This run uses the IHP SG13G2 PDK with a modified .lib file. The gates' delay, capacitance and power values were changed, so the results differ from those of the original IHP SG13G2. The other PDK files (.lef, .gds, wire RC) are unchanged.

===== config.mk =====
export PLATFORM = ihp-sg13g2
export DESIGN_NAME = seq_divider32_flat
export DESIGN_NICKNAME = d
export VERILOG_FILES = /design/src/rtl/seq_divider32_if.sv /design/src/rtl/seq_divider32.sv /design/src/flat_wrapper.sv
export SDC_FILE = /design/constraint.sdc
export NUM_CORES = 1
export LEC_CHECK = 0
export BUFFER_PORTS_ARGS = -buffer_cell sg13g2_buf_1
export CAP_MARGIN = 20
export CORE_MARGIN = 17
export CORE_UTILIZATION = 40
export DETAILED_ROUTE_END_ITERATION = 8
export GPL_ROUTABILITY_DRIVEN = 0
export LIB_FILES = /design/modified/sg13g2_stdcell_typ_1p20V_25C.lib
export SLEW_MARGIN = 20
export SYNTH_ARGS = -nofsm -noshare
export SYNTH_HDL_FRONTEND = slang
export SYNTH_SLANG_ARGS = --single-unit

===== constraint.sdc =====
create_clock -name clk -period 5.1 [get_ports clk]
set_clock_uncertainty 0.1 [all_clocks]
set_input_delay 0.765 -clock clk [delete_from_list [all_inputs] [get_ports clk]]
set_output_delay 0.765 -clock clk [all_outputs]
set_load 0.02 [all_outputs]

===== src/rtl/seq_divider32_if.sv =====
// rtl/seq_divider32_if.sv - issue/result bundle between the ALU issuing logic and the sequential divider
interface seq_divider32_if #(
    parameter int WIDTH = 32
);
    logic             start;
    logic [WIDTH-1:0] A;
    logic [WIDTH-1:0] B;
    logic             SGN;
    logic             busy;
    logic             done;
    logic [WIDTH-1:0] Q;
    logic [WIDTH-1:0] R;
    logic             DZ;
    logic             V;

    modport master (
        output start, A, B, SGN,
        input  busy, done, Q, R, DZ, V
    );

    modport slave (
        input  start, A, B, SGN,
        output busy, done, Q, R, DZ, V
    );
endinterface


===== src/rtl/seq_divider32.sv =====
// rtl/seq_divider32.sv - multi-cycle signed/unsigned restoring divider, one quotient bit per clock
module seq_divider32 #(
    parameter int WIDTH = 32
) (
    input  logic           clk,
    input  logic           rst,
    seq_divider32_if.slave bus
);
    localparam int CW = $clog2(WIDTH);
    localparam logic [WIDTH-1:0] MOST_NEG = {1'b1, {(WIDTH-1){1'b0}}};

    typedef enum logic [1:0] {IDLE, CALC, FIX, DONE} state_t;

    state_t           state, state_next;
    logic [WIDTH-1:0] dvd, dvs, rem;
    logic [WIDTH-1:0] q_r, r_r;
    logic             dz_r, v_r;
    logic             s_a, s_b, ovf;
    logic [CW-1:0]    cnt;

    logic [WIDTH-1:0] a_abs, b_abs, rem_shift;
    logic [WIDTH:0]   trial;
    logic             a_neg, b_neg;

    assign a_neg     = bus.SGN & bus.A[WIDTH-1];
    assign b_neg     = bus.SGN & bus.B[WIDTH-1];
    assign a_abs     = a_neg ? -bus.A : bus.A;
    assign b_abs     = b_neg ? -bus.B : bus.B;
    assign rem_shift = {rem[WIDTH-2:0], dvd[WIDTH-1]};
    // Partial remainder keeps its shifted-out MSB so divisors above 2^(W-1) still work.
    assign trial     = {rem, dvd[WIDTH-1]} - {1'b0, dvs};

    always_ff @(posedge clk) begin
        if (rst) begin
            state <= IDLE;
        end else begin
            state <= state_next;
        end
    end

    always_comb begin
        state_next = state;
        case (state)
            IDLE: begin
                if (bus.start) begin
                    state_next = (bus.B == '0) ? DONE : CALC;
                end
            end
            CALC: begin
                if (cnt == CW'(WIDTH - 1)) begin
                    state_next = FIX;
                end
            end
            FIX:     state_next = DONE;
            DONE:    state_next = IDLE;
            default: state_next = IDLE;
        endcase
    end

    always_ff @(posedge clk) begin
        if (rst) begin
            dvd  <= '0;
            dvs  <= '0;
            rem  <= '0;
            q_r  <= '0;
            r_r  <= '0;
            dz_r <= 1'b0;
            v_r  <= 1'b0;
            s_a  <= 1'b0;
            s_b  <= 1'b0;
            ovf  <= 1'b0;
            cnt  <= '0;
        end else begin
            case (state)
                IDLE: begin
                    if (bus.start) begin
                        dvd  <= a_abs;
                        dvs  <= b_abs;
                        s_a  <= a_neg;
                        s_b  <= b_neg;
                        ovf  <= bus.SGN && (bus.A == MOST_NEG) && (bus.B == '1);
                        rem  <= '0;
                        cnt  <= '0;
                        dz_r <= 1'b0;
                        v_r  <= 1'b0;
                        if (bus.B == '0) begin
                            q_r  <= '1;
                            r_r  <= bus.A;
                            dz_r <= 1'b1;
                        end
                    end
                end
                CALC: begin
                    rem <= trial[WIDTH] ? rem_shift : trial[WIDTH-1:0];
                    dvd <= {dvd[WIDTH-2:0], ~trial[WIDTH]};
                    cnt <= cnt + CW'(1);
                end
                FIX: begin
                    q_r <= (s_a ^ s_b) ? -dvd : dvd;
                    r_r <= s_a ? -rem : rem;
                    v_r <= ovf;
                end
                default: begin
                end
            endcase
        end
    end

    assign bus.busy = (state == CALC) || (state == FIX);
    assign bus.done = (state == DONE);
    assign bus.Q    = q_r;
    assign bus.R    = r_r;
    assign bus.DZ   = dz_r;
    assign bus.V    = v_r;
endmodule


===== src/flat_wrapper.sv =====
// flat-port wrapper written by rule: the top's interface ports become plain ports
module seq_divider32_flat 
#(
    parameter int WIDTH = 32
)
  (clk, rst, bus_start, bus_A, bus_B, bus_SGN, bus_busy, bus_done, bus_Q, bus_R, bus_DZ, bus_V);
  seq_divider32_if #(.WIDTH(WIDTH)) bus_i ();
  input  logic clk;
  input  logic rst;
  input wire logic [$bits(bus_i.start)-1:0] bus_start;
  input wire logic [$bits(bus_i.A)-1:0] bus_A;
  input wire logic [$bits(bus_i.B)-1:0] bus_B;
  input wire logic [$bits(bus_i.SGN)-1:0] bus_SGN;
  output wire logic [$bits(bus_i.busy)-1:0] bus_busy;
  output wire logic [$bits(bus_i.done)-1:0] bus_done;
  output wire logic [$bits(bus_i.Q)-1:0] bus_Q;
  output wire logic [$bits(bus_i.R)-1:0] bus_R;
  output wire logic [$bits(bus_i.DZ)-1:0] bus_DZ;
  output wire logic [$bits(bus_i.V)-1:0] bus_V;
  assign bus_i.start = bus_start;
  assign bus_i.A = bus_A;
  assign bus_i.B = bus_B;
  assign bus_i.SGN = bus_SGN;
  assign bus_busy = bus_i.busy;
  assign bus_done = bus_i.done;
  assign bus_Q = bus_i.Q;
  assign bus_R = bus_i.R;
  assign bus_DZ = bus_i.DZ;
  assign bus_V = bus_i.V;
  seq_divider32 #(.WIDTH(WIDTH)) u_core (.clk(clk), .rst(rst), .bus(bus_i));
endmodule

===== ihp-sg13g2_excerpts/config.mk =====
# From ihp-sg13g2/config.mk (excerpt)
# The design's config.mk overrides what is set with ?=.
export DONT_USE_CELLS += \
sg13g2_lgcp_1 \
sg13g2_sighold \
sg13g2_slgcp_1 \
sg13g2_dfrbp_2
export IO_PLACER_V ?= Metal2
export IO_PLACER_H ?= Metal3
export CORE_MARGIN ?= 17.5
export PLACE_DENSITY ?= 0.65
export MIN_ROUTING_LAYER    ?= Metal2
export MAX_ROUTING_LAYER    ?= Metal5

===== ihp-sg13g2_excerpts/tech.lef =====
# From ihp-sg13g2/lef/sg13g2_tech.lef (excerpt)
LAYER Metal1
  TYPE ROUTING ;
  DIRECTION HORIZONTAL ;
  PITCH 0.42 ;
  WIDTH 0.16 ;
END Metal1
LAYER Metal2
  TYPE ROUTING ;
  DIRECTION VERTICAL ;
  PITCH 0.48 ;
  WIDTH 0.20 ;
END Metal2
LAYER Metal3
  TYPE ROUTING ;
  DIRECTION HORIZONTAL ;
  PITCH 0.42 ;
  WIDTH 0.20 ;
END Metal3
LAYER Metal4
  TYPE ROUTING ;
  DIRECTION VERTICAL ;
  PITCH 0.48 ;
  WIDTH 0.20 ;
END Metal4
LAYER Metal5
  TYPE ROUTING ;
  DIRECTION HORIZONTAL ;
  PITCH 0.42 ;
  WIDTH 0.20 ;
END Metal5
# From ihp-sg13g2/lef/sg13g2_stdcell.lef (excerpt)
SITE CoreSite
  CLASS CORE ;
  SIZE 0.48 BY 3.78 ;
END CoreSite

===== ihp-sg13g2_excerpts/setRC.tcl =====
# From ihp-sg13g2/setRC.tcl (excerpt)
# kohm/um and pF/um, for estimates until the routed wires are extracted.
set_layer_rc -layer Metal2 -resistance 2.53519E-03 -capacitance 1.69121E-04
set_layer_rc -layer Metal3 -resistance 1.54329E-03 -capacitance 1.82832E-04
set_layer_rc -layer Metal4 -resistance 6.31424E-04 -capacitance 1.66454E-04
set_layer_rc -layer Metal5 -resistance 6.84051E-04 -capacitance 8.57431E-05
set_wire_rc -signal -resistance 2.07259E-03 -capacitance 1.73072E-04
set_wire_rc -clock -resistance 2.48603E-03 -capacitance 1.44812E-04

===== ihp-sg13g2_excerpts/modified/cells.lib =====
/* Modified .lib (not the original IHP SG13G2 values) */
/* An excerpt, not the whole library; the values are the modified ones that the flow read. It holds,
   for a selection of cell families, the type with the most instances after synthesis of the first
   run. It also covers part of the worst setup path after layout of the first run. Delay tables are
   given for some arcs of that path, cut to the rows and columns near its slews and loads. Where
   several tables fit an arc's edges, the slowest sets its delay; tables that set no delay on this
   path are left out. The other tables are samples, cut to their first index points. Other cells,
   attributes and tables are omitted. */
/* /design/modified/sg13g2_stdcell_typ_1p20V_25C.lib (modified) */
library (sg13g2_stdcell_typ_1p20V_25C) {
  delay_model : table_lookup;
  capacitive_load_unit (1,pf);
  leakage_power_unit : "1pW";
  time_unit : "1ns";
  voltage_unit : "1V";
  nom_voltage : 1.2;
  power_lut_template (POWER_7x7ds1) {
    variable_1 : input_transition_time;
    variable_2 : total_output_net_capacitance;
  }
  lu_table_template (TIMING_DELAY_7x7ds1) {
    variable_1 : input_net_transition;
    variable_2 : total_output_net_capacitance;
  }
  power_lut_template (passive_POWER_7x1ds1) {
    variable_1 : input_transition_time;
  }
  cell (sg13g2_a21oi_1) {
    area : 9.072;
    cell_leakage_power : 107.608;
    pin (Y) {
      direction : "output";
      function : "!((A1*A2)+B1)";
    }
    pin (A1) {
      direction : "input";
      capacitance : 0.00319476;
      rise_capacitance : 0.00316508;
      fall_capacitance : 0.00322444;
    }
    pin (A2) {
      direction : "input";
      capacitance : 0.00323246;
      rise_capacitance : 0.00328157;
      fall_capacitance : 0.00318335;
    }
    pin (B1) {
      direction : "input";
      capacitance : 0.00305099;
      rise_capacitance : 0.00312573;
      fall_capacitance : 0.00297626;
    }
  }
  cell (sg13g2_a221oi_1) {
    area : 14.5152;
    pin (Y) {
      direction : "output";
      function : "!((A1*A2)+(B1*B2)+C1)";
      timing () {
        related_pin : "A2";
        timing_sense : negative_unate;
        timing_type : combinational;
        when : "(A1 * B1 * !B2 * !C1)";
        cell_rise (TIMING_DELAY_7x7ds1) {
          index_1 ("0.0186, 0.0966");
          index_2 ("0.001, 0.0234");
          values ( \
            "0.0794761, 0.213247", \
            "0.099755, 0.234368" \
          );
        }
      }
    }
    pin (A1) {
      direction : "input";
      capacitance : 0.00314454;
      rise_capacitance : 0.00311773;
      fall_capacitance : 0.00317136;
    }
    pin (A2) {
      direction : "input";
      capacitance : 0.00318262;
      rise_capacitance : 0.00323381;
      fall_capacitance : 0.00313144;
    }
    pin (B1) {
      direction : "input";
      capacitance : 0.0031;
      rise_capacitance : 0.00309118;
      fall_capacitance : 0.00310882;
    }
    pin (B2) {
      direction : "input";
      capacitance : 0.00320183;
      rise_capacitance : 0.00327036;
      fall_capacitance : 0.0031333;
    }
    pin (C1) {
      direction : "input";
      capacitance : 0.00302725;
      rise_capacitance : 0.00310937;
      fall_capacitance : 0.00294514;
    }
  }
  cell (sg13g2_and2_1) {
    area : 9.072;
    cell_leakage_power : 94.9509;
    pin (X) {
      direction : "output";
      function : "(A*B)";
    }
    pin (A) {
      direction : "input";
      capacitance : 0.00305107;
      rise_capacitance : 0.00305324;
      fall_capacitance : 0.00304889;
    }
    pin (B) {
      direction : "input";
      capacitance : 0.00304334;
      rise_capacitance : 0.0031074;
      fall_capacitance : 0.00297929;
    }
  }
  cell (sg13g2_and4_1) {
    area : 14.5152;
    pin (X) {
      direction : "output";
      function : "(A*B*C*D)";
      timing () {
        related_pin : "D";
        timing_sense : positive_unate;
        timing_type : combinational;
        cell_rise (TIMING_DELAY_7x7ds1) {
          index_1 ("0.0186, 0.0966, 0.174, 0.3294");
          index_2 ("0.001, 0.0234");
          values ( \
            "0.106148, 0.169111", \
            "0.12739, 0.190644", \
            "0.142992, 0.207041", \
            "0.166977, 0.233087" \
          );
        }
      }
    }
    pin (A) {
      direction : "input";
      capacitance : 0.00284372;
      rise_capacitance : 0.00282768;
      fall_capacitance : 0.00285977;
    }
    pin (B) {
      direction : "input";
      capacitance : 0.00299495;
      rise_capacitance : 0.00303631;
      fall_capacitance : 0.00295357;
    }
    pin (C) {
      direction : "input";
      capacitance : 0.00298943;
      rise_capacitance : 0.00304196;
      fall_capacitance : 0.00293689;
    }
    pin (D) {
      direction : "input";
      capacitance : 0.00299898;
      rise_capacitance : 0.00306284;
      fall_capacitance : 0.0029351;
    }
  }
  cell (sg13g2_buf_1) {
    area : 7.2576;
    cell_leakage_power : 133.484;
    pin (X) {
      direction : "output";
      function : "A";
      timing () {
        related_pin : "A";
        timing_sense : positive_unate;
        timing_type : combinational;
        cell_fall (TIMING_DELAY_7x7ds1) {
          index_1 ("0.0186, 0.0966, 0.174");
          index_2 ("0.001, 0.0234, 0.039");
          values ( \
            "0.0347809, 0.0712081, 0.0942308", \
            "0.0564177, 0.0938098, 0.116876", \
            "0.0695779, 0.107886, 0.131025" \
          );
        }
      }
    }
    pin (A) {
      direction : "input";
      capacitance : 0.00217285;
      rise_capacitance : 0.00220102;
      fall_capacitance : 0.00214469;
    }
  }
  cell (sg13g2_dfrbpq_1) {
    area : 48.9888;
    cell_leakage_power : 316.52;
    pin (Q) {
      direction : "output";
      function : "IQ";
      timing () {
        related_pin : "CLK";
        timing_sense : non_unate;
        timing_type : rising_edge;
        cell_rise (TIMING_DELAY_7x7ds1) {
          index_1 ("0.0186, 0.0966, 0.174");
          index_2 ("0.001, 0.0234");
          values ( \
            "0.126613, 0.17946", \
            "0.157045, 0.210359", \
            "0.177837, 0.231053" \
          );
        }
      }
    }
    pin (CLK) {
      direction : "input";
      capacitance : 0.00396064;
      rise_capacitance : 0.00424617;
      fall_capacitance : 0.00362752;
      internal_power () {
        rise_power (passive_POWER_7x1ds1) {
          index_1 ("0.0186, 0.0966, 0.174");
          values ( \
            "0.0153551, 0.0148181, 0.0148548" \
          );
        }
      }
    }
    pin (D) {
      direction : "input";
      capacitance : 0.00203006;
      rise_capacitance : 0.00201563;
      fall_capacitance : 0.0020445;
    }
    pin (RESET_B) {
      direction : "input";
      capacitance : 0.00727392;
      rise_capacitance : 0.00728812;
      fall_capacitance : 0.00726208;
    }
    ff (IQ,IQN) {
      clear : "RESET_B'";
      clocked_on : "CLK";
      next_state : "D";
    }
  }
  cell (sg13g2_inv_1) {
    area : 5.4432;
    cell_leakage_power : 77.4939;
    pin (Y) {
      direction : "output";
      function : "!(A)";
      timing () {
        related_pin : "A";
        timing_sense : negative_unate;
        timing_type : combinational;
        cell_rise (TIMING_DELAY_7x7ds1) {
          index_1 ("0.0186, 0.0966, 0.174");
          index_2 ("0.001, 0.0234, 0.039");
          values ( \
            "0.0183026, 0.0755582, 0.114042", \
            "0.0354517, 0.113367, 0.153384", \
            "0.0440188, 0.143317, 0.188001" \
          );
        }
      }
    }
    pin (A) {
      direction : "input";
      capacitance : 0.00367034;
      rise_capacitance : 0.00373658;
      fall_capacitance : 0.00360411;
    }
  }
  cell (sg13g2_mux2_1) {
    area : 18.144;
    cell_leakage_power : 182.291;
    pin (X) {
      direction : "output";
      function : "(!S*A0)+(S*A1)";
      timing () {
        related_pin : "A0";
        timing_sense : positive_unate;
        timing_type : combinational;
        cell_rise (TIMING_DELAY_7x7ds1) {
          index_1 ("0.0186, 0.0966, 0.174");
          index_2 ("0.001, 0.0234");
          values ( \
            "0.0552114, 0.104564", \
            "0.0800298, 0.129615", \
            "0.0969185, 0.147128" \
          );
        }
      }
    }
    pin (A0) {
      direction : "input";
      capacitance : 0.00289177;
      rise_capacitance : 0.00293593;
      fall_capacitance : 0.0028476;
    }
    pin (A1) {
      direction : "input";
      capacitance : 0.00299999;
      rise_capacitance : 0.00304398;
      fall_capacitance : 0.00295601;
    }
    pin (S) {
      direction : "input";
      capacitance : 0.00525232;
      rise_capacitance : 0.00530045;
      fall_capacitance : 0.00520419;
    }
  }
  cell (sg13g2_nand2_1) {
    area : 7.2576;
    cell_leakage_power : 51.9972;
    pin (Y) {
      direction : "output";
      function : "!(A*B)";
    }
    pin (A) {
      direction : "input";
      capacitance : 0.00303023;
      rise_capacitance : 0.00307402;
      fall_capacitance : 0.00298643;
    }
    pin (B) {
      direction : "input";
      capacitance : 0.00312703;
      rise_capacitance : 0.00325083;
      fall_capacitance : 0.00300321;
    }
  }
  cell (sg13g2_nand3b_1) {
    area : 12.7008;
    pin (Y) {
      direction : "output";
      function : "!(!A_N*B*C)";
      timing () {
        related_pin : "B";
        timing_sense : negative_unate;
        timing_type : combinational;
        cell_fall (TIMING_DELAY_7x7ds1) {
          index_1 ("0.0966, 0.174");
          index_2 ("0.0234, 0.039");
          values ( \
            "0.167195, 0.236598", \
            "0.19021, 0.260892" \
          );
        }
      }
      timing () {
        related_pin : "C";
        timing_sense : negative_unate;
        timing_type : combinational;
        cell_fall (TIMING_DELAY_7x7ds1) {
          index_1 ("0.0186, 0.0966, 0.174");
          index_2 ("0.001, 0.0234");
          values ( \
            "0.0445737, 0.14527", \
            "0.0630641, 0.167944", \
            "0.0754282, 0.187241" \
          );
        }
      }
    }
    pin (A_N) {
      direction : "input";
      capacitance : 0.00233369;
      rise_capacitance : 0.00236515;
      fall_capacitance : 0.00230222;
    }
    pin (B) {
      direction : "input";
      capacitance : 0.00312174;
      rise_capacitance : 0.00323273;
      fall_capacitance : 0.00301075;
    }
    pin (C) {
      direction : "input";
      capacitance : 0.00313933;
      rise_capacitance : 0.00326671;
      fall_capacitance : 0.00301196;
    }
  }
  cell (sg13g2_nand4_1) {
    area : 10.8864;
    pin (Y) {
      direction : "output";
      function : "!(A*B*C*D)";
      timing () {
        related_pin : "D";
        timing_sense : negative_unate;
        timing_type : combinational;
        cell_fall (TIMING_DELAY_7x7ds1) {
          index_1 ("0.0186, 0.0966");
          index_2 ("0.001, 0.0234, 0.039");
          values ( \
            "0.0613877, 0.193059, 0.283745", \
            "0.0805076, 0.214589, 0.305542" \
          );
        }
      }
    }
    pin (A) {
      direction : "input";
      capacitance : 0.00301458;
      rise_capacitance : 0.00304759;
      fall_capacitance : 0.00298156;
    }
    pin (B) {
      direction : "input";
      capacitance : 0.00316086;
      rise_capacitance : 0.00326233;
      fall_capacitance : 0.00305937;
    }
    pin (C) {
      direction : "input";
      capacitance : 0.00318052;
      rise_capacitance : 0.00329534;
      fall_capacitance : 0.00306571;
    }
    pin (D) {
      direction : "input";
      capacitance : 0.00314931;
      rise_capacitance : 0.00327733;
      fall_capacitance : 0.00302129;
    }
  }
  cell (sg13g2_nor2_1) {
    area : 7.2576;
    cell_leakage_power : 68.8265;
    pin (Y) {
      direction : "output";
      function : "!(A+B)";
      internal_power () {
        related_pin : "B";
        rise_power (POWER_7x7ds1) {
          index_1 ("0.0186, 0.0966");
          index_2 ("0.001, 0.0234, 0.039");
          values ( \
            "0.00339231, 0.0040268, 0.00403061", \
            "0.00326562, 0.00364214, 0.00369608" \
          );
        }
      }
    }
    pin (A) {
      direction : "input";
      capacitance : 0.00294946;
      rise_capacitance : 0.00292181;
      fall_capacitance : 0.0029771;
    }
    pin (B) {
      direction : "input";
      capacitance : 0.00283149;
      rise_capacitance : 0.00290299;
      fall_capacitance : 0.00275998;
    }
  }
  cell (sg13g2_nor4_2) {
    area : 21.7728;
    pin (Y) {
      direction : "output";
      function : "!(A+B+C+D)";
      timing () {
        related_pin : "A";
        timing_sense : negative_unate;
        timing_type : combinational;
        cell_rise (TIMING_DELAY_7x7ds1) {
          index_1 ("0.0186, 0.0966");
          index_2 ("0.001, 0.0468, 0.078");
          values ( \
            "0.0867391, 0.301169, 0.444985", \
            "0.106595, 0.321454, 0.465786" \
          );
        }
      }
    }
    pin (A) {
      direction : "input";
      capacitance : 0.00558611;
      rise_capacitance : 0.00552158;
      fall_capacitance : 0.00565064;
    }
    pin (B) {
      direction : "input";
      capacitance : 0.00554565;
      rise_capacitance : 0.00552882;
      fall_capacitance : 0.00556246;
    }
    pin (C) {
      direction : "input";
      capacitance : 0.0055019;
      rise_capacitance : 0.00552915;
      fall_capacitance : 0.00547465;
    }
    pin (D) {
      direction : "input";
      capacitance : 0.00536795;
      rise_capacitance : 0.00554712;
      fall_capacitance : 0.00518878;
    }
  }
  cell (sg13g2_o21ai_1) {
    area : 9.072;
    cell_leakage_power : 115.242;
    pin (Y) {
      direction : "output";
      function : "!((A1+A2)*B1)";
      timing () {
        related_pin : "A1";
        timing_sense : negative_unate;
        timing_type : combinational;
        cell_rise (TIMING_DELAY_7x7ds1) {
          index_1 ("0.0186, 0.0966, 0.174");
          index_2 ("0.001, 0.0234, 0.039");
          values ( \
            "0.0387681, 0.129704, 0.191971", \
            "0.055302, 0.148499, 0.21093", \
            "0.0660527, 0.164584, 0.227243" \
          );
        }
      }
    }
    pin (A1) {
      direction : "input";
      capacitance : 0.00407958;
      rise_capacitance : 0.00419166;
      fall_capacitance : 0.00396749;
    }
    pin (A2) {
      direction : "input";
      capacitance : 0.00404213;
      rise_capacitance : 0.00426832;
      fall_capacitance : 0.00381593;
    }
    pin (B1) {
      direction : "input";
      capacitance : 0.00388365;
      rise_capacitance : 0.00399254;
      fall_capacitance : 0.00377476;
    }
  }
  cell (sg13g2_or2_1) {
    area : 9.072;
    cell_leakage_power : 76.9797;
    pin (X) {
      direction : "output";
      function : "(A+B)";
      timing () {
        related_pin : "A";
        timing_sense : positive_unate;
        timing_type : combinational;
        cell_rise (TIMING_DELAY_7x7ds1) {
          index_1 ("0.0186, 0.0966, 0.174");
          index_2 ("0.001, 0.0234, 0.039");
          values ( \
            "0.0462207, 0.10032, 0.135935", \
            "0.0766949, 0.131223, 0.166881", \
            "0.0963475, 0.151588, 0.187213" \
          );
        }
      }
    }
    pin (A) {
      direction : "input";
      capacitance : 0.00271563;
      rise_capacitance : 0.00270523;
      fall_capacitance : 0.00272601;
    }
    pin (B) {
      direction : "input";
      capacitance : 0.00252683;
      rise_capacitance : 0.00258386;
      fall_capacitance : 0.0024698;
    }
  }
  cell (sg13g2_tiehi) {
    area : 7.2576;
    cell_leakage_power : 55.7435;
    pin (L_HI) {
      direction : "output";
      function : "1";
    }
  }
  cell (sg13g2_xnor2_1) {
    area : 14.5152;
    cell_leakage_power : 122.703;
    pin (Y) {
      direction : "output";
      function : "!(A^B)";
      timing () {
        related_pin : "A";
        timing_sense : non_unate;
        timing_type : combinational;
        cell_rise (TIMING_DELAY_7x7ds1) {
          index_1 ("0.0186, 0.0966");
          index_2 ("0.001, 0.0234, 0.039");
          values ( \
            "0.0582038, 0.199464, 0.295691", \
            "0.0876734, 0.233884, 0.330501" \
          );
        }
      }
      internal_power () {
        related_pin : "B";
        rise_power (POWER_7x7ds1) {
          index_1 ("0.0186, 0.0966");
          index_2 ("0.001, 0.0234");
          values ( \
            "0.00843194, 0.0083969", \
            "0.00807452, 0.00824163" \
          );
        }
      }
    }
    pin (A) {
      direction : "input";
      capacitance : 0.00601532;
      rise_capacitance : 0.00605083;
      fall_capacitance : 0.0059798;
    }
    pin (B) {
      direction : "input";
      capacitance : 0.00544449;
      rise_capacitance : 0.00546728;
      fall_capacitance : 0.0054217;
    }
  }
}

# results with the modified .lib
* Cells and area after synthesis of the first run, for the excerpt's cell types
** Instances and area
- nor2_1 :: count 224, area of all instances 1625.7 µm²
- dfrbpq_1 :: count 172, area of all instances 8426.1 µm²
- a21oi_1 :: count 166, area of all instances 1506.0 µm²
- nand2_1 :: count 163, area of all instances 1183.0 µm²
- buf_1 :: count 138, area of all instances 1001.5 µm²
- xnor2_1 :: count 111, area of all instances 1611.2 µm²
- o21ai_1 :: count 109, area of all instances 988.8 µm²
- inv_1 :: count 82, area of all instances 446.3 µm²
- a221oi_1 :: count 32, area of all instances 464.5 µm²
- nand4_1 :: count 17, area of all instances 185.1 µm²
- and2_1 :: count 15, area of all instances 136.1 µm²
- or2_1 :: count 12, area of all instances 108.9 µm²
- nor4_2 :: count 6, area of all instances 130.6 µm²
- and4_1 :: count 6, area of all instances 87.1 µm²
- nand3b_1 :: count 6, area of all instances 76.2 µm²
- mux2_1 :: count 2, area of all instances 36.3 µm²
- tiehi :: count 1, area of all instances 7.3 µm²
- other types (16) :: count 353, area of all instances 3817.0 µm²
- all cells :: count 1615, area of all instances 21837.6 µm²

* Worst setup path after layout of the first run, arc by arc
Loads are pin plus wire capacitance. Wire resistance can move a delay away from a plain table lookup.
** Start of the path
- Path type :: input-to-reg
- Arrival at the input port :: 0.7650 ns
** Arcs
- buf_1 :: pins A->X, edge in and out fall->fall, wire delay to the input 0.0000 ns, input slew 0.0001 ns, output load 0.0311 pF, arc delay 0.0770 ns
- nor4_2 :: pins A->Y, edge in and out fall->rise, wire delay to the input 0.0004 ns, input slew 0.0672 ns, output load 0.0148 pF, arc delay 0.1636 ns
- and4_1 :: pins D->X, edge in and out rise->rise, wire delay to the input 0.0002 ns, input slew 0.1397 ns, output load 0.0125 pF, arc delay 0.1687 ns
- nand4_1 :: pins D->Y, edge in and out rise->fall, wire delay to the input 0.0002 ns, input slew 0.0562 ns, output load 0.0127 pF, arc delay 0.1399 ns
- nor4_2 :: pins D->Y, edge in and out fall->rise, wire delay to the input 0.0001 ns, input slew 0.1261 ns, output load 0.0146 pF, arc delay 0.1381 ns
- nand3b_1 :: pins B->Y, edge in and out rise->fall, wire delay to the input 0.0002 ns, input slew 0.1439 ns, output load 0.0278 pF, arc delay 0.2008 ns
- nor4_2 :: pins B->Y, edge in and out fall->rise, wire delay to the input 0.0004 ns, input slew 0.1860 ns, output load 0.0153 pF, arc delay 0.1856 ns
- nand3b_1 :: pins C->Y, edge in and out rise->fall, wire delay to the input 0.0001 ns, input slew 0.1476 ns, output load 0.0154 pF, arc delay 0.1416 ns
- nor3_2 :: pins C->Y, edge in and out fall->rise, wire delay to the input 0.0001 ns, input slew 0.1146 ns, output load 0.0283 pF, arc delay 0.1570 ns
- a21oi_1 :: pins A1->Y, edge in and out rise->fall, wire delay to the input 0.0012 ns, input slew 0.1652 ns, output load 0.0261 pF, arc delay 0.1478 ns
- buf_1 :: pins A->X, edge in and out fall->fall, wire delay to the input 0.0004 ns, input slew 0.1197 ns, output load 0.0378 pF, arc delay 0.1186 ns
- buf_1 :: pins A->X, edge in and out fall->fall, wire delay to the input 0.0010 ns, input slew 0.0811 ns, output load 0.0178 pF, arc delay 0.0800 ns
- buf_1 :: pins A->X, edge in and out fall->fall, wire delay to the input 0.0001 ns, input slew 0.0423 ns, output load 0.0243 pF, arc delay 0.0792 ns
- buf_1 :: pins A->X, edge in and out fall->fall, wire delay to the input 0.0004 ns, input slew 0.0538 ns, output load 0.0244 pF, arc delay 0.0828 ns
- buf_1 :: pins A->X, edge in and out fall->fall, wire delay to the input 0.0001 ns, input slew 0.0540 ns, output load 0.0292 pF, arc delay 0.0898 ns
- buf_1 :: pins A->X, edge in and out fall->fall, wire delay to the input 0.0004 ns, input slew 0.0635 ns, output load 0.0328 pF, arc delay 0.0979 ns
- a221oi_1 :: pins A2->Y, edge in and out fall->rise, wire delay to the input 0.0005 ns, input slew 0.0708 ns, output load 0.0052 pF, arc delay 0.1181 ns
** At the end point
- Arrival time :: 2.9573 ns
- Data required time :: 5.1156 ns
- Slack :: 2.1583 ns

# results with the modified .lib
==> results of run 1 <==
-- final timing paths --
check             slack (ns)          endpoint  cells after the start        startpoint
setup reg to reg        3.11  u_core.bus.Q[31]                     12     u_core.dvd[0]
hold reg to reg         0.12  u_core.bus.R[29]                      2  u_core.bus.R[29]
hold / removal          0.12  u_core.bus.R[29]                      2  u_core.bus.R[29]
setup / recovery        2.16   u_core.bus.Q[9]                     17          bus_B[0]
-- power breakdown --
part | internal (mW) | switching (mW)
combinational | 0.164 | 0.231
sequential | 2.62 | 0.0378
clock | 1.27 | 0.524
-- per-layer routing --
layer,part of all wire [%],vias up
Metal1,-,6028
Metal2,51,5201
Metal3,46,245
Metal4,3.0,2
Metal5,0.011,-
-- registers in the layout, summed over array words and instances, names as in the netlist --
signal	cells
u_core.rem	32
u_core.ovf	1
u_core.dvs	32
u_core.s_a	1
u_core.bus.Q	32
u_core.bus.DZ	1
u_core.bus.V	1
u_core.s_b	1
u_core.state	2
u_core.bus.R	32
u_core.dvd	32
u_core.cnt	5
-- stage by stage --
| step | instances | worst slack [ns] | instance area, sq um | power, mW | hold WS, ns |
|---|---|---|---|---|---|
| floorplan | 1786 | 2.77 | 23100 | 2.97 | 0.118 |
| global placement | 1882 | 2.00 | 23700 | 3.06 | 0.118 |
| detailed placement | 1882 | 1.91 | 23700 | 3.06 | 0.122 |
| CTS | 1943 | 2.17 | 25300 | 4.86 | 0.126 |
| global route | 1943 | 1.94 | 25300 | 4.97 | 0.139 |
| finish | 1943 | 2.16 | 25300 | 4.85 | 0.122 |
-- worst max-delay path, stage by stage --
cell      delay [ns]
buf_1           0.08
nor4_2          0.16
and4_1          0.17
nand4_1         0.14
nor4_2          0.14
nand3b_1        0.20
nor4_2          0.19
nand3b_1        0.14
nor3_2          0.16
a21oi_1         0.15
buf_1           0.12
buf_1           0.08
buf_1           0.08
buf_1           0.08
buf_1           0.09
buf_1           0.10
a221oi_1        0.12
-- cells by family (layout without fill, tap and decap cells) --
group | after synthesis | after routing | share of synthesized area, %
and+or+nand+nor | 660 | 660 | 25.5
AOI/OAI and AO/OA | 379 | 379 | 17.2
buffers and inverters | 236 | 393 | 7.50
DFF | 172 | 172 | 38.6
xor gates and xnor gates | 165 | 165 | 11.0
muxes | 2 | 2 | 0.166
other | 1 | 172 | 0.0332
-- cell type report --
class                      instances  area, sq um  share of cell area, %
multi-input combinational       1206        11800                   46.6
tie                              172         1250                   4.94
sequential                       172         8430                   33.3
inverter                          82          446                   1.77
clock buffer                      49         1500                   5.95
timing repair buffer             250         1810                   7.18
clock inverter                    12         65.3                  0.258
-- cell usage in the layout (no fill, tap or decap), types with 21 or more instances in the layout --
cell,n
a22oi_1,62
o21ai_1,109
tiehi,172
nor2b_1,30
a221oi_1,32
buf_8,33
xor2_1,54
inv_1,94
nor4_1,22
nand2_1,163
nand2b_1,55
buf_1,250
nand3_1,21
nor2_1,224
a21oi_1,166
dfrbpq_1,172
xnor2_1,111
nor3_1,64
==> metrics.yaml, run 1 <==
power.density_nw_per_um2: 192
vdd.ir_drop.worst_uv: 6460
grt_pass1_wl_mm: 74.0
syn-cell-area_sq_um: 21800
track_usage_pct: 8.54
clock.fmax_ghz: 0.340
vias: 11476
drv_fanout: 1
cts_tree: "built"
netlist.area_leader.share_pct: 38.6
period_needed_ns: 2.94
initial_core_util_pct: 40.6
status: "finished with violations"
end_kind: "register"
taps: 0
synthTopCellsByArea: "dfrbpq_1, nor2_1, xnor2_1"
num-fill-cells: 3280
wl_metal2_mm: 23.9
synthesis.instances: 1615
die_w_um: 268
cts.sinks: 172
postCtsHoldBufs: 0
violations: "max-fanout violations"
dpl.hpwl_mm: 38.2
ys_seq_area_share_pct: 38.6
core-area_sq_um: 53800
cp.arrival_ns: 2.96
viasPerCell: 5.91
area_growth_pct: 15.7
yosys_most_used_dff: "dfrbpq_1"
critPathRequiredTime_ns: 5.12
grtUsagemetal2_pct: 20.2
gr-total-overflow: 0
utilization_pct: 47.0
drc: 0
leakagePower_nw: 1770
slew_headroom_pct: 81.1
rows: 61
nets: 2001
wl_metal4_mm: 1.44
grt_max_degree: 17
yosys.area.top_type: "dfrbpq_1"
synth.most_common_cell: "nor2_1"
drive_above_1_share_pct: 3.09
tightest_slew_ns: 0.473
clock_latency_ns: 0.23
portBuffers: 135
ys_types: 33
drv_slew: 0
fin_crit_sh_pct: 57.7
hold_path.class: "register to register"
postCtsSetupBuffers: 0
hold_viol: 0
wl_per_cell_um: 24.3
antenna_found_initial: 0
path_max_fanout: 8
ios: 136
detail-route-antenna-nets: 0
cts_root_buf: "buf_8"
cts_buffer_depth: 3
avgSynthCellArea_sq_um: 13.5
synth_common_cells: "nor2_1, dfrbpq_1, a21oi_1"
rsz0062_at_grt: "no"
cts_resized: 0
startpoint_type: "input pin"
cts_buffers: 49
dr_wl_metal3_mm: 21.9
drt_pre_antenna_iters: 5
path_clk_slew_ns: 0.02
cap_violations: 0
gr-usage-metal3_pct: 14.4
gr-usage-metal4_pct: 0.204
dr.first_iter.drc_count: 582
fp.dieH_um: 268
worst-setup-path-type: "input pin to register"
yosysWarnings: 1
num_antenna_cells: 0
ys_ff_latch: 172
wirelength_mm: 47.2
finalSetupViolCount: 0
busiest_layer: "Metal2"
grt_pass1_vias: 11522
fin_tns_setup_ns: 0
htreeDepth: 5
die-area_sq_um: 71600
Power figures use the tool's default switching activity.
==> inputs of run 2 (changes only) <==
==> constraint.sdc (replaced) <==
create_clock -name clk -period 2.9 [get_ports clk]
set_clock_uncertainty 0.1 [all_clocks]
set_input_delay 0.435 -clock clk [delete_from_list [all_inputs] [get_ports clk]]
set_output_delay 0.435 -clock clk [all_outputs]
set_load 0.02 [all_outputs]
# results with the modified .lib
==> run 2 against run 1 <==
- the flow still finishes with violations (max-fanout violations)
- largest cell class unchanged
- highest routed layer unchanged
- sequential share of layout area about the same
- critical path depth fell by 2
- register-to-register slack worse by 2.3 ns
- non-clock buffer count is 4 higher
- die area did not move
- design area is 0.11% higher
==> metrics.yaml, run 2 (same netlist as run 1, synthesis figures left out) <==
fin_crit_sh_pct: 79.7
finalWorstSetupSlack_ns: 0.590  # -1.57 ns
postCtsHoldBufs: 0  # unchanged
hold_path.class: "register to register"
cp.arrival_ns: 2.35  # -0.61 ns
dr_wl_metal3_mm: 22.1  # +1.1%
layout_common_cells: "buf_1, nor2_1, dfrbpq_1, tiehi, a21oi_1"
drive_above_1_share_pct: 3.08  # -0.0063 points
wl_per_cell_um: 24.1  # -0.66%
die_w_um: 268  # unchanged
die-area_sq_um: 71600  # unchanged
cts_resized: 0  # unchanged
drv_slew: 0  # unchanged
drv_fanout: 1  # unchanged
grt_pass1_wl_mm: 73.6  # -0.61%
taps: 0  # unchanged
clock_latency_ns: 0.23  # about the same
grt_max_degree: 17  # unchanged
vdd.ir_drop.worst_uv: 14500  # +120%
fp.dieH_um: 268  # unchanged
hold_ws_ns: 0.128  # +0.00587 ns
rsz0062_at_grt: "no"
drc: 0  # unchanged
cts_tree: "built"
core-area_sq_um: 53800  # unchanged
detail-route-antenna-nets: 0  # unchanged
cts_buffer_depth: 3  # unchanged
antenna_found_initial: 0  # unchanged
startpoint_type: "input pin"
num-fill-cells: 3330  # +1.5%
num_antenna_cells: 0  # unchanged
dpl.hpwl_mm: 38.0  # -0.41%
cts_buffers: 49  # unchanged
grt_pass1_vias: 11488  # -0.30%
critPathRequiredTime_ns: 2.94  # -2.18 ns
drt_pre_antenna_iters: 4  # -1
cts_root_buf: "buf_8"
wl_metal2_mm: 23.5  # -1.7%
worst-setup-path-type: "input pin to register"
cap_violations: 0  # unchanged
leakagePower_nw: 1760  # -0.61%
wirelength_mm: 47.0  # -0.46%
track_usage_pct: 8.47  # -0.069 points
hold_viol: 0  # unchanged
pre_cts_ws_ns: 0.352  # -1.56 ns
ios: 136  # unchanged
clock.fmax_ghz: 0.433
vias: 11437  # -0.34%
wl_metal4_mm: 1.37  # -4.3%
area_growth_pct: 15.9
power.density_nw_per_um2: 336  # +75%
path_clk_slew_ns: 0.02  # about the same
end_kind: "register"
finalSetupViolCount: 0  # unchanged
dr.first_iter.drc_count: 573  # -1.5%
fin_tns_setup_ns: 0  # unchanged
violations: "max-fanout violations"
nets: 2005  # +0.20%
rows: 61  # unchanged
cts.sinks: 172  # unchanged
portBuffers: 135  # unchanged
gr-total-overflow: 0  # unchanged
period_needed_ns: 2.31
slew_headroom_pct: 84.2  # +3.0 points
viasPerCell: 5.87  # -0.54%
postCtsSetupBuffers: 0  # unchanged
htreeDepth: 5  # unchanged
path_max_fanout: 8  # unchanged
status: "finished with violations"
final_common_cell: "buf_1"
initial_core_util_pct: 40.6  # unchanged
tightest_slew_ns: 0.397  # -0.0759 ns
==> run 2: through the flow <==
| stage | instance area [sq um] | util (%) | std cells | total power, mW |
|---|---|---|---|---|
| 2_1_floorplan | 23100 | - | 1786 | 5.22 |
| 3_3_place_gp | 23700 | 44.1 | 1886 | 5.38 |
| 3_5_place_dp | 23700 | 44.1 | 1886 | 5.39 |
| 4_1_cts | 25300 | 47.0 | 1947 | 8.53 |
| 5_1_grt | 25300 | 47.0 | 1947 | 8.73 |
| 6_report | 25300 | 47.0 | 1947 | 8.51 |
==> run 2: layout make-up <==
| class | count | area [sq um] | share of cell area, % |
|---|---|---|---|
| repair buffers | 254 | 1840 | 7.29 |
| inverters | 82 | 446 | 1.76 |
| multi-input cells | 1206 | 11800 | 46.5 |
| clock buffers | 49 | 1500 | 5.94 |
| flip-flops and latches | 172 | 8430 | 33.3 |
| clock inverters | 12 | 65.3 | 0.258 |
| tie cells | 172 | 1250 | 4.93 |
==> run 2: worst max-delay path: stages <==
cell and delay, ns:
buf_1 0.08, nor4_2 0.16, and4_1 0.17, nand4_1 0.14, nor4_2 0.14, nand3b_1 0.08, buf_1 0.09, nor4_2 0.16
nand3b_1 0.13, nor3_2 0.16, nand2_2 0.08, o21ai_1 0.25, buf_1 0.16, o21ai_1 0.05, a21oi_1 0.05
==> run 2: power breakdown <==
group,internal [mW],switching [mW],total (mW)
registers,4.61,0.0662,4.68
clock network,2.23,0.910,3.14
logic,0.288,0.408,0.696
==> run 2: routing by layer <==
metal   track usage [%]  vias up  part of all wire, %
Metal5                0        -                0.055
Metal4                0        7                  2.9
Metal3             14.5      225                   47
Metal2             19.9     5173                   50
Metal1                -     6032                    -
==> run 2: path summary, 6_finish.rpt <==
check,cells after the start,from,end,slack (ns)
min,2,u_core.bus.R[31],u_core.bus.R[31],0.13
min reg2reg,2,u_core.bus.R[31],u_core.bus.R[31],0.13
max reg2reg,12,u_core.dvd[1],u_core.bus.Q[31],0.85
max,15,bus_B[0],u_core.bus.Q[31],0.59
==> inputs of run 3 (changes only) <==
==> constraint.sdc (replaced) <==
create_clock -name clk -period 2.4 [get_ports clk]
set_clock_uncertainty 0.1 [all_clocks]
set_input_delay 0.36 -clock clk [delete_from_list [all_inputs] [get_ports clk]]
set_output_delay 0.36 -clock clk [all_outputs]
set_load 0.02 [all_outputs]
# results with the modified .lib
==> run 3 against run 2 <==
- the run still ends with max-fanout violations unresolved
- first-iteration DRC count up 6.8%
- final cell count up 0.41%
- sequential cell count unchanged
- critical path depth unchanged
- combinational power up 21%
- die area unchanged
- sequential power up 21%
- setup slack worse by 0.31 ns
- clock-buffer cell count unchanged
- routed wire length up 2.4%
- critical endpoint is now u_core.bus.R[3]
- largest power group unchanged
==> metrics.yaml, run 3 (same netlist as run 1, synthesis figures left out) <==
hold_viol: 0  # unchanged
num_antenna_cells: 0  # unchanged
rows: 61  # unchanged
cts_root_buf: "buf_8"
leakagePower_nw: 1750  # -0.38%
drive_above_1_share_pct: 3.32  # +0.24 points
nets: 2013  # +0.40%
drt_pre_antenna_iters: 5  # +1
ios: 136  # unchanged
swShare_pct: 16.4  # +0.13 points
fin_tns_setup_ns: 0  # unchanged
viasPerCell: 5.89  # +0.29%
detail-route-antenna-nets: 0  # unchanged
power_frac_seq_pct: 54.8  # about the same
finalSetupViolCount: 0  # unchanged
power_mw: 10.3  # +21%
wirelength_mm: 48.1  # +2.4%
cap_violations: 0  # unchanged
cts_buffers: 49  # unchanged
drc: 0  # unchanged
dr.first_iter.drc_count: 612  # +6.8%
tightest_slew_ns: 0.437  # +0.0399 ns
wl_per_cell_um: 24.6  # +2.0%
grt_pass1_vias: 11595  # +0.93%
fp.dieH_um: 268  # unchanged
worst-setup-path-type: "input pin to register"
power_frac_comb_pct: 8.2  # about the same
grt_pass1_wl_mm: 75.4  # +2.4%
postCtsHoldBufs: 0  # unchanged
cp.arrival_ns: 2.15  # -0.20 ns
clock.fmax_ghz: 0.472
drv_fanout: 1  # unchanged
critPathRequiredTime_ns: 2.43  # -0.51 ns
portBuffers: 135  # unchanged
p_int_mw: 8.61  # +21%
period_needed_ns: 2.12
core-area_sq_um: 53800  # unchanged
startpoint_type: "input pin"
initial_core_util_pct: 40.6  # unchanged
clock_latency_ns: 0.24  # about the same
vdd.ir_drop.worst_uv: 13600  # -6.1%
cts_resized: 0  # unchanged
postCtsSetupBuffers: 0  # unchanged
power.density_nw_per_um2: 406  # +21%
track_usage_pct: 8.73  # +0.26 points
area_growth_pct: 16.2
vias: 11517  # +0.70%
path_max_fanout: 8  # unchanged
cts_tree: "built"
slew_headroom_pct: 82.6  # -1.6 points
drv_slew: 0  # unchanged
htreeDepth: 5  # unchanged
grt_max_degree: 17  # unchanged
gr-total-overflow: 0  # unchanged
pwr-share-clk_pct: 37.0  # about the same
cts.sinks: 172  # unchanged
violations: "max-fanout violations"
path_clk_slew_ns: 0.02  # about the same
dpl.hpwl_mm: 38.8  # +2.0%
p_sw_mw: 1.69  # +22%
end_kind: "register"
die-area_sq_um: 71600  # unchanged
taps: 0  # unchanged
antenna_found_initial: 0  # unchanged
fin_crit_sh_pct: 88.3
layout_common_cells: "buf_1, nor2_1, dfrbpq_1, tiehi, a21oi_1"
cts_buffer_depth: 3  # unchanged
status: "finished with violations"
rsz0062_at_grt: "no"
hold_path.class: "register to register"
die_w_um: 268  # unchanged
final_common_cell: "buf_1"
-- run 3: final timing paths --
path	startpoint	to	slack, ns	cells past startpoint
worst min-delay path	u_core.bus.R[19]	u_core.bus.R[19]	0.13	2
worst max register to register	u_core.dvd[0]	u_core.bus.Q[31]	0.43	12
worst min register to register	u_core.bus.R[19]	u_core.bus.R[19]	0.13	2
worst max-delay path	bus_B[0]	u_core.bus.R[3]	0.28	15
-- run 3: layer usage --
layer / track usage, % / wire length (um) / vias up
Metal1: - / - / 6049
Metal2: 21.0 / 25000 / 5250
Metal3: 14.5 / 22000 / 212
Metal4: 0.0419 / 1140 / 6
Metal5: 0 / 69 / -
-- run 3: stage by stage --
| step | setup WS [ns] | area (sq um) | instances | hold slack (ns) | utilization [%] |
|---|---|---|---|---|---|
| 2_1_floorplan | 0.474 | 23100 | 1786 | 0.118 | - |
| 3_5_place_dp | 0.0176 | 23800 | 1894 | 0.126 | 44.3 |
| 3_3_place_gp | 0.0923 | 23800 | 1894 | 0.123 | 44.3 |
| 5_1_grt | 0.109 | 25400 | 1955 | 0.138 | 47.2 |
| 6_report | 0.280 | 25400 | 1955 | 0.129 | 47.2 |
| 4_1_cts | 0.270 | 25400 | 1955 | 0.127 | 47.2 |
-- run 3: final cells by class --
type	count	area, sq um
clock inverters	12	65.3
inverters	82	446
tie cells	172	1250
flip-flops and latches	172	8430
fillers	3343	28400
multi-input cells	1206	11800
clock buffers	49	1500
repair buffers	262	1930
-- run 3: critical path, stage by stage --
cell and delay, ns:
buf_1 0.08, nor4_2 0.16, and4_1 0.17, nand4_1 0.14, nor4_2 0.14, nand3b_1 0.12, nor4_2 0.17, nand3b_1 0.14
nor3_2 0.16, a21oi_1 0.13, buf_1 0.12, buf_1 0.10, buf_1 0.07, a21oi_1 0.05, nor2_1 0.03
-- run 3: power by group through the flow --
stage | Sequential, mW | Combinational [mW] | Clock, mW
floorplan | 5.63 | 0.676 | 0
global placement | 5.68 | 0.821 | 0
detailed placement | 5.68 | 0.832 | 0
CTS | 5.65 | 0.836 | 3.84
global route | 5.66 | 0.935 | 3.97
finish | 5.65 | 0.844 | 3.81
